### config.mk
export PLATFORM = ihp-sg13g2
export DESIGN_NAME = uart_tx_scheduler
export DESIGN_NICKNAME = d
export VERILOG_FILES = /design/src/rtl/uart_tx_scheduler.sv
export SDC_FILE = /design/constraint.sdc
export NUM_CORES = 1
export LEC_CHECK = 0
export ABC_CLOCK_PERIOD_IN_PS = 1260
export BUFFER_PORTS_ARGS = -buffer_cell sg13g2_buf_2
export CORE_MARGIN = 24
export CORE_UTILIZATION = 50
export DETAILED_ROUTE_END_ITERATION = 8
export PLACE_DENSITY_LB_ADDON = 0.1
export RECOVER_POWER = 50
export SLEW_MARGIN = 20
export SYNTH_ARGS = -nofsm -noshare
export SYNTH_HDL_FRONTEND = slang
export SYNTH_SLANG_ARGS = --single-unit
### constraint.sdc
create_clock -name i_clk -period 1.26 [get_ports i_clk]
set_clock_uncertainty 0.15 [all_clocks]
set_input_delay 0 -clock i_clk [delete_from_list [all_inputs] [get_ports i_clk]]
set_output_delay 0 -clock i_clk [all_outputs]
set_load 0.05 [all_outputs]
### src/rtl/uart_tx_scheduler.sv
// ---------------------------------------------------------------------------
// uart_tx_scheduler
//
// Purpose:
//   Shares one UART transmitter between two byte sources. The RX echo path
//   normally has priority. The status/message source wins once the echo path
//   has taken STARVE_LIMIT grants in a row while status was waiting. Each
//   byte is sent to the transmitter as a one-cycle start pulse. The scheduler
//   then waits for the transmitter busy flag to rise and then fall. When
//   CRLF_EXPAND is set, every echoed CR (0x0D) is followed by an LF (0x0A).
//   The LF is sent as part of the same transfer, so no other source can be
//   accepted between the CR and its LF.
//
// Parameters:
//   CRLF_EXPAND     1: append 0x0A after every echoed 0x0D, 0: pass through
//   STARVE_LIMIT    consecutive echo grants allowed while status waits (1..15)
//   TIMEOUT_CYCLES  cycles to wait for i_tx_busy to rise after a start pulse
//
// Ports:
//   i_clk           system clock
//   i_rst           synchronous active-high reset
//   i_echo_data     echo byte
//   i_echo_valid    echo byte available, held until accepted
//   o_echo_ready    echo byte accepted this cycle (combinational)
//   i_stat_data     status byte
//   i_stat_valid    status byte available, held until accepted
//   o_stat_ready    status byte accepted this cycle (combinational)
//   o_tx_data       byte presented to the transmitter
//   o_tx_start      one-cycle start pulse to the transmitter
//   i_tx_busy       transmitter is shifting (start bit through stop bit)
//   o_grant_owner   0 = echo, 1 = status owns the current or last transfer
//   o_timeout_err   sticky flag: transmitter never went busy (cleared by i_rst)
// ---------------------------------------------------------------------------
module uart_tx_scheduler #(
    parameter int CRLF_EXPAND    = 1,
    parameter int STARVE_LIMIT   = 4,
    parameter int TIMEOUT_CYCLES = 1200
) (
    input  logic       i_clk,
    input  logic       i_rst,
    input  logic [7:0] i_echo_data,
    input  logic       i_echo_valid,
    output logic       o_echo_ready,
    input  logic [7:0] i_stat_data,
    input  logic       i_stat_valid,
    output logic       o_stat_ready,
    output logic [7:0] o_tx_data,
    output logic       o_tx_start,
    input  logic       i_tx_busy,
    output logic       o_grant_owner,
    output logic       o_timeout_err
);

    localparam int               TMO_W      = (TIMEOUT_CYCLES > 1) ? $clog2(TIMEOUT_CYCLES) : 1;
    localparam logic [TMO_W-1:0] TMO_LAST   = TMO_W'(TIMEOUT_CYCLES - 1);
    localparam logic [3:0]       STARVE_MAX = 4'(STARVE_LIMIT);
    localparam logic [7:0]       CHAR_CR    = 8'h0D;
    localparam logic [7:0]       CHAR_LF    = 8'h0A;
    localparam bit               CRLF_EN    = (CRLF_EXPAND != 0);

    typedef enum logic [1:0] {
        IDLE      = 2'd0,
        LAUNCH    = 2'd1,
        WAIT_BUSY = 2'd2,
        WAIT_DONE = 2'd3
    } state_t;

    state_t           r_state;
    state_t           w_state_next;
    logic [7:0]       r_tx_data;
    logic [7:0]       w_tx_data_next;
    logic             r_grant_owner;
    logic             w_grant_owner_next;
    logic             r_lf_pending;
    logic             w_lf_pending_next;
    logic             r_timeout_err;
    logic             w_timeout_err_next;
    logic [TMO_W-1:0] r_tmo_cnt;
    logic [TMO_W-1:0] w_tmo_cnt_next;
    logic [3:0]       r_starve_cnt;
    logic [3:0]       w_starve_cnt_next;

    logic             w_arb_ok;
    logic             w_stat_forced;
    logic             w_echo_grant;
    logic             w_stat_grant;

    // Arbitration only happens in IDLE while the transmitter is quiet. Reset
    // masks it, so no handshake is ever signalled while the block is held in
    // reset. Status is forced to win only after echo has used up its run of
    // grants. Otherwise echo has priority. The two grants are mutually
    // exclusive by construction.
    always_comb begin
        w_arb_ok      = (r_state == IDLE) && !i_tx_busy && !i_rst;
        w_stat_forced = i_stat_valid && (r_starve_cnt == STARVE_MAX);
        w_echo_grant  = w_arb_ok && i_echo_valid && !w_stat_forced;
        w_stat_grant  = w_arb_ok && i_stat_valid && !w_echo_grant;
    end

    // The starvation counter counts echo grants taken while status was
    // waiting. It clears as soon as status is served or stops asking. It
    // saturates at the limit, where status is guaranteed the next grant.
    always_comb begin
        w_starve_cnt_next = r_starve_cnt;
        if (w_stat_grant || !i_stat_valid) begin
            w_starve_cnt_next = 4'd0;
        end else if (w_echo_grant && (r_starve_cnt != STARVE_MAX)) begin
            w_starve_cnt_next = r_starve_cnt + 4'd1;
        end
    end

    // Next-state and datapath logic for the transfer sequencer.
    // A timeout in WAIT_BUSY drops the byte and any pending LF. WAIT_DONE
    // has no timeout, because a transmitter that has gone busy always
    // finishes its frame. A pending LF goes straight back to LAUNCH without
    // passing through IDLE, so no source is accepted between the CR and its LF.
    always_comb begin
        w_state_next       = r_state;
        w_tx_data_next     = r_tx_data;
        w_grant_owner_next = r_grant_owner;
        w_lf_pending_next  = r_lf_pending;
        w_timeout_err_next = r_timeout_err;
        w_tmo_cnt_next     = r_tmo_cnt;

        case (r_state)
            IDLE: begin
                if (w_echo_grant) begin
                    w_tx_data_next     = i_echo_data;
                    w_grant_owner_next = 1'b0;
                    w_lf_pending_next  = CRLF_EN && (i_echo_data == CHAR_CR);
                    w_state_next       = LAUNCH;
                end else if (w_stat_grant) begin
                    w_tx_data_next     = i_stat_data;
                    w_grant_owner_next = 1'b1;
                    w_lf_pending_next  = 1'b0;
                    w_state_next       = LAUNCH;
                end
            end

            LAUNCH: begin
                w_tmo_cnt_next = '0;
                w_state_next   = WAIT_BUSY;
            end

            WAIT_BUSY: begin
                if (i_tx_busy) begin
                    w_state_next = WAIT_DONE;
                end else if (r_tmo_cnt == TMO_LAST) begin
                    w_timeout_err_next = 1'b1;
                    w_lf_pending_next  = 1'b0;
                    w_state_next       = IDLE;
                end else begin
                    w_tmo_cnt_next = r_tmo_cnt + 1'b1;
                end
            end

            WAIT_DONE: begin
                if (!i_tx_busy) begin
                    if (r_lf_pending) begin
                        w_tx_data_next    = CHAR_LF;
                        w_lf_pending_next = 1'b0;
                        w_state_next      = LAUNCH;
                    end else begin
                        w_state_next = IDLE;
                    end
                end
            end

            default: begin
                w_state_next = IDLE;
            end
        endcase
    end

    // State and datapath registers. Reset aborts any transfer in progress
    // and discards a pending LF.
    always_ff @(posedge i_clk) begin
        if (i_rst) begin
            r_state       <= IDLE;
            r_tx_data     <= 8'h00;
            r_grant_owner <= 1'b0;
            r_lf_pending  <= 1'b0;
            r_timeout_err <= 1'b0;
            r_tmo_cnt     <= '0;
            r_starve_cnt  <= 4'd0;
        end else begin
            r_state       <= w_state_next;
            r_tx_data     <= w_tx_data_next;
            r_grant_owner <= w_grant_owner_next;
            r_lf_pending  <= w_lf_pending_next;
            r_timeout_err <= w_timeout_err_next;
            r_tmo_cnt     <= w_tmo_cnt_next;
            r_starve_cnt  <= w_starve_cnt_next;
        end
    end

    assign o_echo_ready  = w_echo_grant;
    assign o_stat_ready  = w_stat_grant;
    assign o_tx_start    = (r_state == LAUNCH);
    assign o_tx_data     = r_tx_data;
    assign o_grant_owner = r_grant_owner;
    assign o_timeout_err = r_timeout_err;

endmodule

Yosys cells after proc, flatten, opt, wreduce, memory -nomap -nowiden:

Cells that the tools add are included.

* word-level logic and storage cells: 73
* flip-flop bits (word level): 28

* equal/unequal tests: 14
* reductions and logical operators: 26
* add/subtract/negate cells: 2
* bitwise logic cells: 1
* mux-type cells: 23

Operator list (number)
* 8-bit 2-to-1 mux: 4
* 11-bit 2-to-1 mux: 2
* 11-bit one-hot mux with 2 select lines: 1
* 8-bit one-hot mux with 2 select lines: 1
* 11-bit by 1-bit adder with 11-bit output, second input constant: 1
* 11-bit == test, second input constant: 1
* 2-bit 2-to-1 mux: 5
* 2-bit inequality test, second input constant: 5
* 3-bit AND reduction: 3
* 8-bit by 4-bit == test with 1-bit output, second input constant: 1
* 1-bit logical AND: 8
* 1-bit 2-to-1 mux: 8
* 2-bit one-hot mux with 4 select lines: 1
* 3-bit inequality test, second input constant: 2
* 2-bit nonzero test: 3
* 1-bit zero test: 5
* 5-bit AND reduction: 1
* 4-bit by 1-bit adder with 4-bit output, second input constant: 1
* 2-bit == test, second input constant: 2
* 4-bit by 3-bit == test with 1-bit output, second input constant: 1
* 4-bit by 3-bit inequality test with 1-bit output, second input constant: 1
* 4-bit AND reduction: 1
* 1-bit one-hot mux with 3 select lines: 1
* 3-bit nonzero test: 1
* 6 further kinds: 6

Longest topological paths before layout:

Gate-level depths: netlist of the first run.

* depth after elaboration: 10
* mapped depth: 6

Worst setup path before layout of the first run:

No wires, ideal clock.

* path kind: reg-to-reg
* from: register r_state[0]
* to: register r_grant_owner, in the netlist o_grant_owner
* slack: -0.091 ns
* stages on the path, launching flop included: 6
* path buffers: 1
* data required time: 0.970 ns
* period minus slack after synthesis: 1.351 ns
* arrival time: 1.061 ns
* path through: dfrbpq_1 > buf_8 > nor4_2 > nand2_2 > nor2_1 > nor3_1

* longest elaborated chain between the ends: 9
* elaborated cells between the ends (all ways): 11

RTL lines
* from (decl): RTL line 68 `state_t r_state;`
* from (signal assigned): RTL line 187 `r_state <= w_state_next;`
* 2-bit zero test *: RTL line 94 `w_arb_ok = (r_state == IDLE) && !i_tx_busy && !i_rst;`
* 1-bit logical AND * (2 in series): RTL line 94
* 1-bit logical AND * (2 in series): RTL line 96 `w_echo_grant = w_arb_ok && i_echo_valid && !w_stat_forced;`
* via o_echo_ready: RTL line 43 `output logic o_echo_ready,`
* 1-bit zero test: RTL line 97 `w_stat_grant = w_arb_ok && i_stat_valid && !w_echo_grant;`
* 1-bit logical AND: RTL line 97
* 2-bit nonzero test (no source line)
* 2-bit AND reduction (no source line)
* to (signal assigned): RTL line 189 `r_grant_owner <= w_grant_owner_next;`
* to (decl): RTL line 72 `logic r_grant_owner;`

The timed path passes the listed nets; every way through them passes the cells marked *.
A chain may end at the register's enable or synchronous reset.

Worst setup path in the final report of the first run:

* from: register r_starve_cnt[1]
* to: output o_stat_ready

* longest elaborated chain between the ends: 6

RTL lines
* from (decl): RTL line 80 `logic [3:0] r_starve_cnt;`
* from (signal assigned): RTL line 193 `r_starve_cnt <= w_starve_cnt_next;`
* 4-bit by 3-bit == test with 1-bit output: RTL line 95 `w_stat_forced = i_stat_valid && (r_starve_cnt == STARVE_MAX);`
* 1-bit logical AND: RTL line 95
* 1-bit zero test: RTL line 96
* 1-bit logical AND: RTL line 96
* 1-bit zero test: RTL line 97
* 1-bit logical AND: RTL line 97
* to (decl): RTL line 46 `output logic o_stat_ready,`

Every way passes these cells.

==> results_dict.tcl, run 1 <==
set metrics [dict create \
    run_status "finished clean" \
    postSynthRegisterBits 28 \
    vdd.ir_drop.worst_mv 4.13 \
    number_of_antenna_violations_at_the_first_check_in_global_routing 0 \
    timing.hold.worst_path_depth 2 \
    synthesis.area_per_instance_um2 15.4 \
    grt_pass1_vias 1769 \
    top_level_ports 34 \
    grt_start_max_net_pins 9 \
    post_synth_instance_area_um2 3140 \
    hp-start "o_timeout_err" \
    dieHeight_um 127 \
    portBuffers 33 \
    place_congestion 0.532 \
    r2r_start "r_state[0]" \
    whs_ns 0.143 \
    hold_viol_final 0 \
    period_needed_ns 1.21 \
    hold-path-endpoint "o_timeout_err" \
    final_area_um2 4270 \
    max_fanout_violation_count 0 \
    die_area_um2 16200 \
    synth_to_layout_area_growth_pct 36.2 \
    drtAntennaViolNets 0 \
    wire_length_of_the_first_global_routing_pass_um 10400 \
    area_of_the_core_um2 5990 \
    drc 0 \
    post_route_cells_drive_above_1_share_pct 18.7 \
    max_frequency_ghz 0.826 \
    nWellTaps 0 \
    fp-row-count 20 \
    netlist-cell-type-count 34 \
    drt-vias-per-instance 5.65 \
    layout.cells.most_common_list "34 x sg13g2_buf_1, 29 x sg13g2_buf_2, 28 x sg13g2_tiehi" \
    timing_max_transition_violations_final 0 \
    totalNegativeSetupSlack_ns 0 \
    worst-setup-path-type "reg -> out" \
    count_of_endpoints_failing_setup_in_the_final_report 0 \
    power.static_leakage_nw 130 \
    cp-startpoint "r_starve_cnt[1]" \
    nFillCells 293 \
    timing.final.crit_share_pct 96.1 \
    max_slew_margin_pct 90.9 \
    register_area_um2 1380 \
    clockRootBuffer "sg13g2_buf_4" \
    cp-end-kind "primary output" \
    floorplan.initialDensity_pct 52.4 \
    timing.reg2reg.setup_slack_ns 0.06 \
    wirelength_um 6610 \
    synth_top_flop_cell "sg13g2_dfrbpq_1" \
    detailed_place_hpwl_um 4850 \
    drt-pass1-iter-count 4 \
    timing.max_cap.violations 0 \
    setup.worst_path.start_class "flip-flop" \
    cts_max_level 2 \
    critical_path.max_fanout 4 \
    yosys.area.top_type_share_pct 43.7 \
    critical_path_required_ns 1.11 \
    cts_max_path_buffers 2 \
    grt.overflow.total 0 \
    cp.arrival_ns 1.06 \
    die_w_um 127 \
    clock_latency_ns 0.19 \
    cts_tree "done" \
    final_net_count 333 \
    cts.clk_slew.worst_paths_ns 0.05 \
    wl_per_cell_um 21.3 \
    rr_worst_depth 5 \
    multi_input_comb_area_um2 1690 \
    count_of_yosys_warnings_during_synthesis 1 \
    yosys-top-cells-area "sg13g2_dfrbpq_1 44%, sg13g2_a21oi_1 4.9%, sg13g2_nand4_1 4.5%" \
    insertedDiodeCount 0 \
    clock_sinks 28 \
    mostFrequentLayoutCell "sg13g2_buf_1" \
    cts_made_buffers 5 \
    worstReg2RegEnd "r_tmo_cnt[10]" \
    postPlaceCellArea_um2 3740 \
    yosysTopAreaCell "sg13g2_dfrbpq_1" \
    synth_seq_area_share_pct 43.7 \
    pwr_density_cell_nw_per_um2 436 \
    num_vias 1751 \
    post_synth_inst_count 204 \
    worst_pin_slew_ns 0.229 \
    global_route.usage.total_pct 5.71 \
    drtIter0Drc 98 \
    hold_path_class "reg -> reg" \
]
==> Yosys cell counts, types with 2 or more instances <==
master and instances:
sg13g2_xor2_1 3, sg13g2_or2_1 4, sg13g2_o21ai_1 14, sg13g2_nor2b_1 3, sg13g2_nand3_1 10, sg13g2_buf_1 10
sg13g2_nor4_1 9, sg13g2_dfrbpq_1 28, sg13g2_a21oi_1 17, sg13g2_a221oi_1 4, sg13g2_nand4_1 13, sg13g2_a21o_1 2
sg13g2_nand2_1 12, sg13g2_mux2_1 5, sg13g2_nand2b_1 4, sg13g2_and4_1 2, sg13g2_inv_1 8, sg13g2_or3_1 7
sg13g2_and3_1 7, sg13g2_nor3_1 8, sg13g2_and2_1 9, sg13g2_nor2_1 12, sg13g2_nor4_2 2
==> kinds of logic (layout without fill, tap and decap cells) <==
group	count (synthesis)	in the layout	synth area share, %
buf+inv	20	99	4.74
compound gates	38	38	12.0
mux	5	5	2.89
simple gates	109	109	35.0
xor+xnor	3	3	1.39
flops	28	28	43.7
other cells	1	28	0.231
==> critical path, stage by stage, from the launching register on <==
cell and delay [ns]:
sg13g2_dfrbpq_2 0.21, sg13g2_nor2_2 0.07, sg13g2_buf_1 0.08, sg13g2_nand4_1 0.16, sg13g2_a21oi_2 0.12, sg13g2_nor2b_2 0.13
sg13g2_buf_8 0.10
==> per-stage QoR <==
step           instances  util (%)  worst slack, ns  total power, mW
5_1_grt              310      71.4        -0.000757             1.93
3_5_place_dp         280      62.5           0.0574             1.50
2_1_floorplan        231         -          -0.0354             1.42
6_report             310      71.4           0.0487             1.86
4_1_cts              307      69.8           0.0102             1.87
3_3_place_gp         280      62.5           0.0677             1.50
==> cell type report <==
class	instances	share of cell area [%]
repair buffers	86	20.8
clock buffers	5	1.70
tie cells	28	4.76
inverters	8	1.02
flip-flops and latches	28	32.2
multi-input cells	155	39.5
==> registers in the layout, summed over array words and instances (netlist names) <==
name,flops
o_grant_owner,1
o_timeout_err,1
o_tx_data,8
r_lf_pending,1
r_starve_cnt,4
r_state,2
r_tmo_cnt,11
==> worst max-delay path by stage <==
| stage | to | slack, ns | cells past startpoint |
|---|---|---|---|
| after floorplan | r_tmo_cnt[10] | -0.04 | 5 |
| after global placement | r_tmo_cnt[10] | 0.07 | 4 |
| after CTS | o_stat_ready | 0.01 | 6 |
| after detailed placement | o_tx_data[7] | 0.06 | 6 |
| after global routing | o_stat_ready | -0.0008 | 6 |
| final | o_stat_ready | 0.05 | 6 |
==> per-layer routing <==
| layer | wire length (um) | track usage [%] | part of all wire [%] | up-vias |
|---|---|---|---|---|
| Metal5 | 0 | 0 | 0 | - |
| Metal4 | 362 | 0.877 | 5.5 | 0 |
| Metal3 | 2830 | 8.97 | 43 | 40 |
| Metal2 | 3420 | 13.6 | 52 | 763 |
| Metal1 | - | - | - | 948 |
==> timing repair <==
action,in CTS,in global routing
hold buffers,20,0
setup buffers,2,3
resized for setup,2,18
endpoints found under the hold margin,13,0
pin swaps,3,2
gates cloned,0,0
endpoints found under the setup margin,2,15
==> power breakdown <==
| group | switching [mW] | total (mW) | internal [mW] |
|---|---|---|---|
| logic | 0.166 | 0.283 | 0.117 |
| clock network | 0.178 | 0.325 | 0.147 |
| registers | 0.0135 | 1.25 | 1.24 |
Power figures use the tool's default switching activity.
==> run 2: changes to the inputs <==
--- a/config.mk
+++ b/config.mk
@@ -9,6 +9,7 @@
 export BUFFER_PORTS_ARGS = -buffer_cell sg13g2_buf_2
 export CORE_MARGIN = 24
 export CORE_UTILIZATION = 50
+export CTS_BUF_LIST = sg13g2_buf_8
 export DETAILED_ROUTE_END_ITERATION = 8
 export PLACE_DENSITY_LB_ADDON = 0.1
 export RECOVER_POWER = 50
==> results_dict.tcl, run 2 (same netlist as run 1, synthesis figures left out) <==
set metrics [dict create \
    run_status "finished clean" \
    largest_register_by_flop_count "r_tmo_cnt" \
    place_congestion 0.532 \
    pwr_density_cell_nw_per_um2 479 \
    worst_pin_slew_ns 0.290 \
    clock_sinks 28 \
    postPlaceCellArea_um2 3740 \
    max_fanout_violation_count 0 \
    grt_pass1_vias 1736 \
    timing.critical_path.buf_inv 2 \
    num_vias 1748 \
    period_needed_ns 1.20 \
    drtAntennaViolNets 0 \
    floorplan.initialDensity_pct 52.4 \
    timing_max_transition_violations_final 0 \
    insertedDiodeCount 0 \
    wl_per_cell_um 21.7 \
    post_route_cells_drive_above_1_share_pct 17.5 \
    power_mw 2.03 \
    cts_max_level 2 \
    drc 0 \
    layout.cells.most_common_list "40 x sg13g2_buf_1, 28 x sg13g2_tiehi, 27 x sg13g2_buf_2" \
    timing.final.crit_share_pct 95.4 \
    drt-vias-per-instance 5.66 \
    drt-pass1-iter-count 4 \
    critical_path.max_fanout 6 \
    grt_setup_unrepaired "true" \
    worst_path_largest_cell_delay_ns 0.23 \
    die_area_um2 16200 \
    wirelength_um 6720 \
    cp.arrival_ns 1.07 \
    cpLargestDelayFamily "simple AND/OR/NAND/NOR gates" \
    cp-end-kind "flip-flop" \
    largest_register_ffs 11 \
    global_route.usage.total_pct 5.72 \
    nWellTaps 0 \
    wire_length_of_the_first_global_routing_pass_um 10300 \
    max_slew_margin_pct 88.4 \
    mostFrequentLayoutCell "sg13g2_buf_1" \
    power.static_leakage_nw 133 \
    number_of_antenna_violations_at_the_first_check_in_global_routing 0 \
    cts.clk_slew.worst_paths_ns 0.03 \
    die_w_um 127 \
    dieHeight_um 127 \
    grt.overflow.total 0 \
    hold_path_class "in -> reg" \
    final_net_count 332 \
    max_frequency_ghz 0.832 \
    cp_cell_sequence "buf_1 -> or3_2 -> buf_1 -> or3_1 -> a21oi_1 -> nor4_1" \
    cts_tree "done" \
    clockRootBuffer "sg13g2_buf_8" \
    timing.max_cap.violations 0 \
    slowest_stage "sg13g2_or3_2" \
    vdd.ir_drop.worst_mv 5.25 \
    top_level_ports 34 \
    area_of_the_core_um2 5990 \
    critical-path-top-cell-by-count "sg13g2_buf_1" \
    grt_start_max_net_pins 9 \
    final_area_um2 4240 \
    portBuffers 33 \
    nFillCells 298 \
    fp-row-count 20 \
    clock_latency_ns 0.14 \
    setup.worst_path.start_class "flip-flop" \
    cts_max_path_buffers 2 \
    detailed_place_hpwl_um 4850 \
    critical_path_required_ns 1.13 \
    hold_viol_final 0 \
    synth_to_layout_area_growth_pct 35.2 \
    count_of_endpoints_failing_setup_in_the_final_report 0 \
    cts_made_buffers 5 \
    worst-setup-path-type "reg -> reg" \
    drtIter0Drc 107 \
]
run 2: changes by cell type in the layout (fill, tap and decap cells not counted), sizes merged:
| cell | change |
|---|---|
| dlygate4sd3 | -5 |
| buf | +4 |
run 2: final timing paths:
check	start	endpoint	slack (ns)	cells after the start
setup / recovery	r_state[0]	o_tx_data[3]	0.06	6
hold / removal	i_tx_busy	r_state[0]	0.01	3
setup reg to reg	r_state[0]	o_tx_data[3]	0.06	6
hold reg to reg	o_grant_owner	o_grant_owner	0.14	2
run 2: metrics by stage:
stage	cells	util [%]	worst slack, ns	setup TNS, ns	hold slack [ns]
finish	309	70.8	0.0583	0	0.0110
global route	309	70.8	-0.0385	-0.0619	0.0416
CTS	300	68.7	0.00359	0	0.00814
detailed placement	280	62.5	0.0574	0	0.0299
global placement	280	62.5	0.0677	0	0.0303
floorplan	231	-	-0.0354	-0.138	-0.0274
run 2: worst reg2reg max path, stage by stage, from the launching register on:
cell             delay [ns]
sg13g2_dfrbpq_2        0.21
sg13g2_buf_1           0.10
sg13g2_or3_2           0.23
sg13g2_buf_1           0.11
sg13g2_or3_1           0.15
sg13g2_a21oi_1         0.07
sg13g2_nor4_1          0.06
run 2: timing repair:
action | 4_1_cts | 5_1_grt
resized for setup | 1 | 17
gates cloned | 0 | 0
setup buffers | 0 | 9
pin swaps | 1 | 7
endpoints found under the hold margin | 10 | 0
setup endpoints to repair | 1 | 14
hold buffers | 15 | 0
run 2: layer usage:
metal | share of wire (%) | track usage [%] | routed length (um)
Metal5 | 0 | 0 | 0
Metal4 | 6.4 | 0.877 | 427
Metal3 | 42 | 8.84 | 2820
Metal2 | 52 | 13.9 | 3470
run 2: layout make-up:
cell class / count / area [um^2] / area share [%]
clock buffers: 5 / 118 / 2.78
inverters: 8 / 43.5 / 1.03
multi-input cells: 155 / 1670 / 39.3
flip-flops and latches: 28 / 1380 / 32.4
tie cells: 28 / 203 / 4.79
repair buffers: 85 / 833 / 19.6
run 2: report_power, final:
| group | internal [mW] | total, mW | switching [mW] |
|---|---|---|---|
| combinational | 0.111 | 0.278 | 0.167 |
| sequential | 1.25 | 1.26 | 0.0134 |
| clock | 0.293 | 0.494 | 0.200 |
| total | 1.65 | 2.03 | 0.380 |
==> run 3: changes to the inputs <==
--- a/config.mk
+++ b/config.mk
@@ -11,7 +11,7 @@
 export CORE_UTILIZATION = 50
 export CTS_BUF_LIST = sg13g2_buf_8
 export DETAILED_ROUTE_END_ITERATION = 8
-export PLACE_DENSITY_LB_ADDON = 0.1
+export PLACE_DENSITY = 0.82
 export RECOVER_POWER = 50
 export SLEW_MARGIN = 20
 export SYNTH_ARGS = -nofsm -noshare
==> results_dict.tcl, run 3 (same netlist as run 1, synthesis figures left out) <==
set metrics [dict create \
    timing.critical_path.buf_inv 1 \
    period_needed_ns 1.22 \
    dp_cells 278 \
    cp_cell_sequence "and3_2 -> nand4_1 -> buf_2 -> nor4_1 -> mux2_1" \
    clockRootBuffer "sg13g2_buf_8" \
    cts_tree "done" \
    cts_made_buffers 5 \
    worstReg2RegEnd "r_tmo_cnt[10]" \
    cts.clk_slew.worst_paths_ns 0.03 \
    metal3RoutedLength_um 2680 \
    detailroute.wirelength.metal4_um 475 \
    final_net_count 334 \
    grt_pass1_vias 1747 \
    nFillCells 289 \
    fp-row-count 20 \
    power.static_leakage_nw 135 \
    cts_max_level 2 \
    setup.worst_path.start_class "flip-flop" \
    portBuffers 33 \
    cp-end-kind "flip-flop" \
    timing.final.crit_share_pct 96.5 \
    critical_path.max_fanout 4 \
    top_level_ports 34 \
    layout.cells.most_common_list "43 x sg13g2_buf_1, 28 x sg13g2_tiehi, 26 x sg13g2_dfrbpq_1" \
    hold_viol_final 0 \
    cpLargestDelayFamily "simple AND/OR/NAND/NOR gates" \
    max_slew_margin_pct 89.0 \
    post-route-util_pct 70.8 \
    worst_pin_slew_ns 0.275 \
    wirelength_metal2_um 3770 \
    slowest_stage "sg13g2_mux2_1" \
    timing_max_transition_violations_final 0 \
    insertedDiodeCount 0 \
    hp-start "i_tx_busy" \
    timing.hold.worst_path_depth 3 \
    synth_to_layout_area_growth_pct 35.2 \
    timing.max_cap.violations 0 \
    wire_length_of_the_first_global_routing_pass_um 10600 \
    mostFrequentLayoutCell "sg13g2_buf_1" \
    floorplan.initialDensity_pct 52.4 \
    hold_path_class "in -> reg" \
    drt-vias-per-instance 5.91 \
    r2r_start "r_tmo_cnt[3]" \
    timing.reg2reg.setup_slack_ns 0.04 \
    global_route.usage.total_pct 5.82 \
    cp.arrival_ns 1.09 \
    die_area_um2 16200 \
    largest_register_by_flop_count "r_tmo_cnt" \
    finalNonFillerCells 311 \
    count_of_endpoints_failing_setup_in_the_final_report 0 \
    num_vias 1837 \
    drt-pass1-iter-count 4 \
    worst-setup-path-type "reg -> reg" \
    area_of_the_core_um2 5990 \
    largest_register_ffs 11 \
    drc 0 \
    number_of_antenna_violations_at_the_first_check_in_global_routing 0 \
    wl_per_cell_um 22.3 \
    critical_path_required_ns 1.14 \
    die_w_um 127 \
    nWellTaps 0 \
    wirelength_um 6930 \
    rr_worst_depth 5 \
    drtAntennaViolNets 0 \
    vdd.ir_drop.worst_mv 2.94 \
    hold-path-endpoint "r_state[0]" \
    place_congestion 0.501 \
    grt_start_max_net_pins 9 \
    max_fanout_violation_count 0 \
    pwr_density_cell_nw_per_um2 479 \
    run_status "finished clean" \
    clock_latency_ns 0.14 \
    drtIter0Drc 208 \
    post_route_cells_drive_above_1_share_pct 15.8 \
    clock_sinks 28 \
    dieHeight_um 127 \
    grt.overflow.total 0 \
    cts_max_path_buffers 2 \
    max_frequency_ghz 0.822 \
    worst_path_largest_cell_delay_ns 0.20 \
    detailed_place_hpwl_um 4810 \
]
==> run 3: cell count changes in the layout (fill, tap and decap cells not counted), sizes merged <==
cell,before,now
buf,75,77
dlygate4sd2,0,1
dlygate4sd3,15,14
==> run 3: tightest hold or removal path: stages <==
cell	delay, ns
sg13g2_buf_2	0.10
sg13g2_o21ai_1	0.11
sg13g2_a21oi_1	0.06
==> run 3: worst max path at each step <==
| stage | end | slack [ns] | depth (start not counted) | startpoint |
|---|---|---|---|---|
| after floorplan | r_tmo_cnt[10] | -0.04 | 5 | r_state[0] |
| after global routing | r_tmo_cnt[7] | -0.03 | 4 | r_tmo_cnt[9] |
| after global placement | r_tmo_cnt[8] | 0.04 | 4 | r_tmo_cnt[3] |
| final | r_tmo_cnt[10] | 0.04 | 5 | r_tmo_cnt[3] |
| after CTS | o_tx_data[4] | 0.01 | 7 | i_echo_valid |
| after detailed placement | r_tmo_cnt[9] | 0.03 | 4 | r_tmo_cnt[3] |
==> run 3: what timing repair did <==
item / CTS / global route
pin swaps: 2 / 8
hold buffers: 15 / 0
setup endpoints to repair: 2 / 18
endpoints found under the hold margin: 11 / 0
gates cloned: 0 / 0
gates resized for setup: 2 / 13
setup buffers: 5 / 8
==> run 3: report_power, final <==
part           total, mW  switching (mW)  internal [mW]
combinational      0.276           0.165          0.111
sequential          1.26          0.0145           1.25
clock              0.493           0.200          0.293
==> run 3: per-stage QoR <==
step	setup WS (ns)	power (mW)	setup TNS [ns]	cell area, um^2	hold slack, ns
floorplan	-0.0354	1.42	-0.138	3340	-0.0274
global placement	0.0417	1.50	0	3730	0.0206
detailed placement	0.0331	1.50	0	3730	0.0291
CTS	0.0105	2.03	0	4150	0.00667
global route	-0.0273	2.10	-0.130	4240	0.0357
finish	0.0438	2.03	0	4240	0.0174
==> run 3: final cells by class <==
cell class / instances / area [um^2] / area share [%]
clock buffers: 5 / 118 / 2.78
repair buffers: 87 / 864 / 20.4
inverters: 8 / 43.5 / 1.03
tie cells: 28 / 203 / 4.79
flip-flops and latches: 28 / 1380 / 32.4
multi-input cells: 155 / 1640 / 38.6
==> run 3: per-layer routing <==
layer	vias up	GRT usage [%]	part of all wire [%]
Metal4	0	0.468	6.9
Metal5	-	0	0
Metal3	76	7.99	39
Metal2	804	15.8	54
Metal1	957	-	-
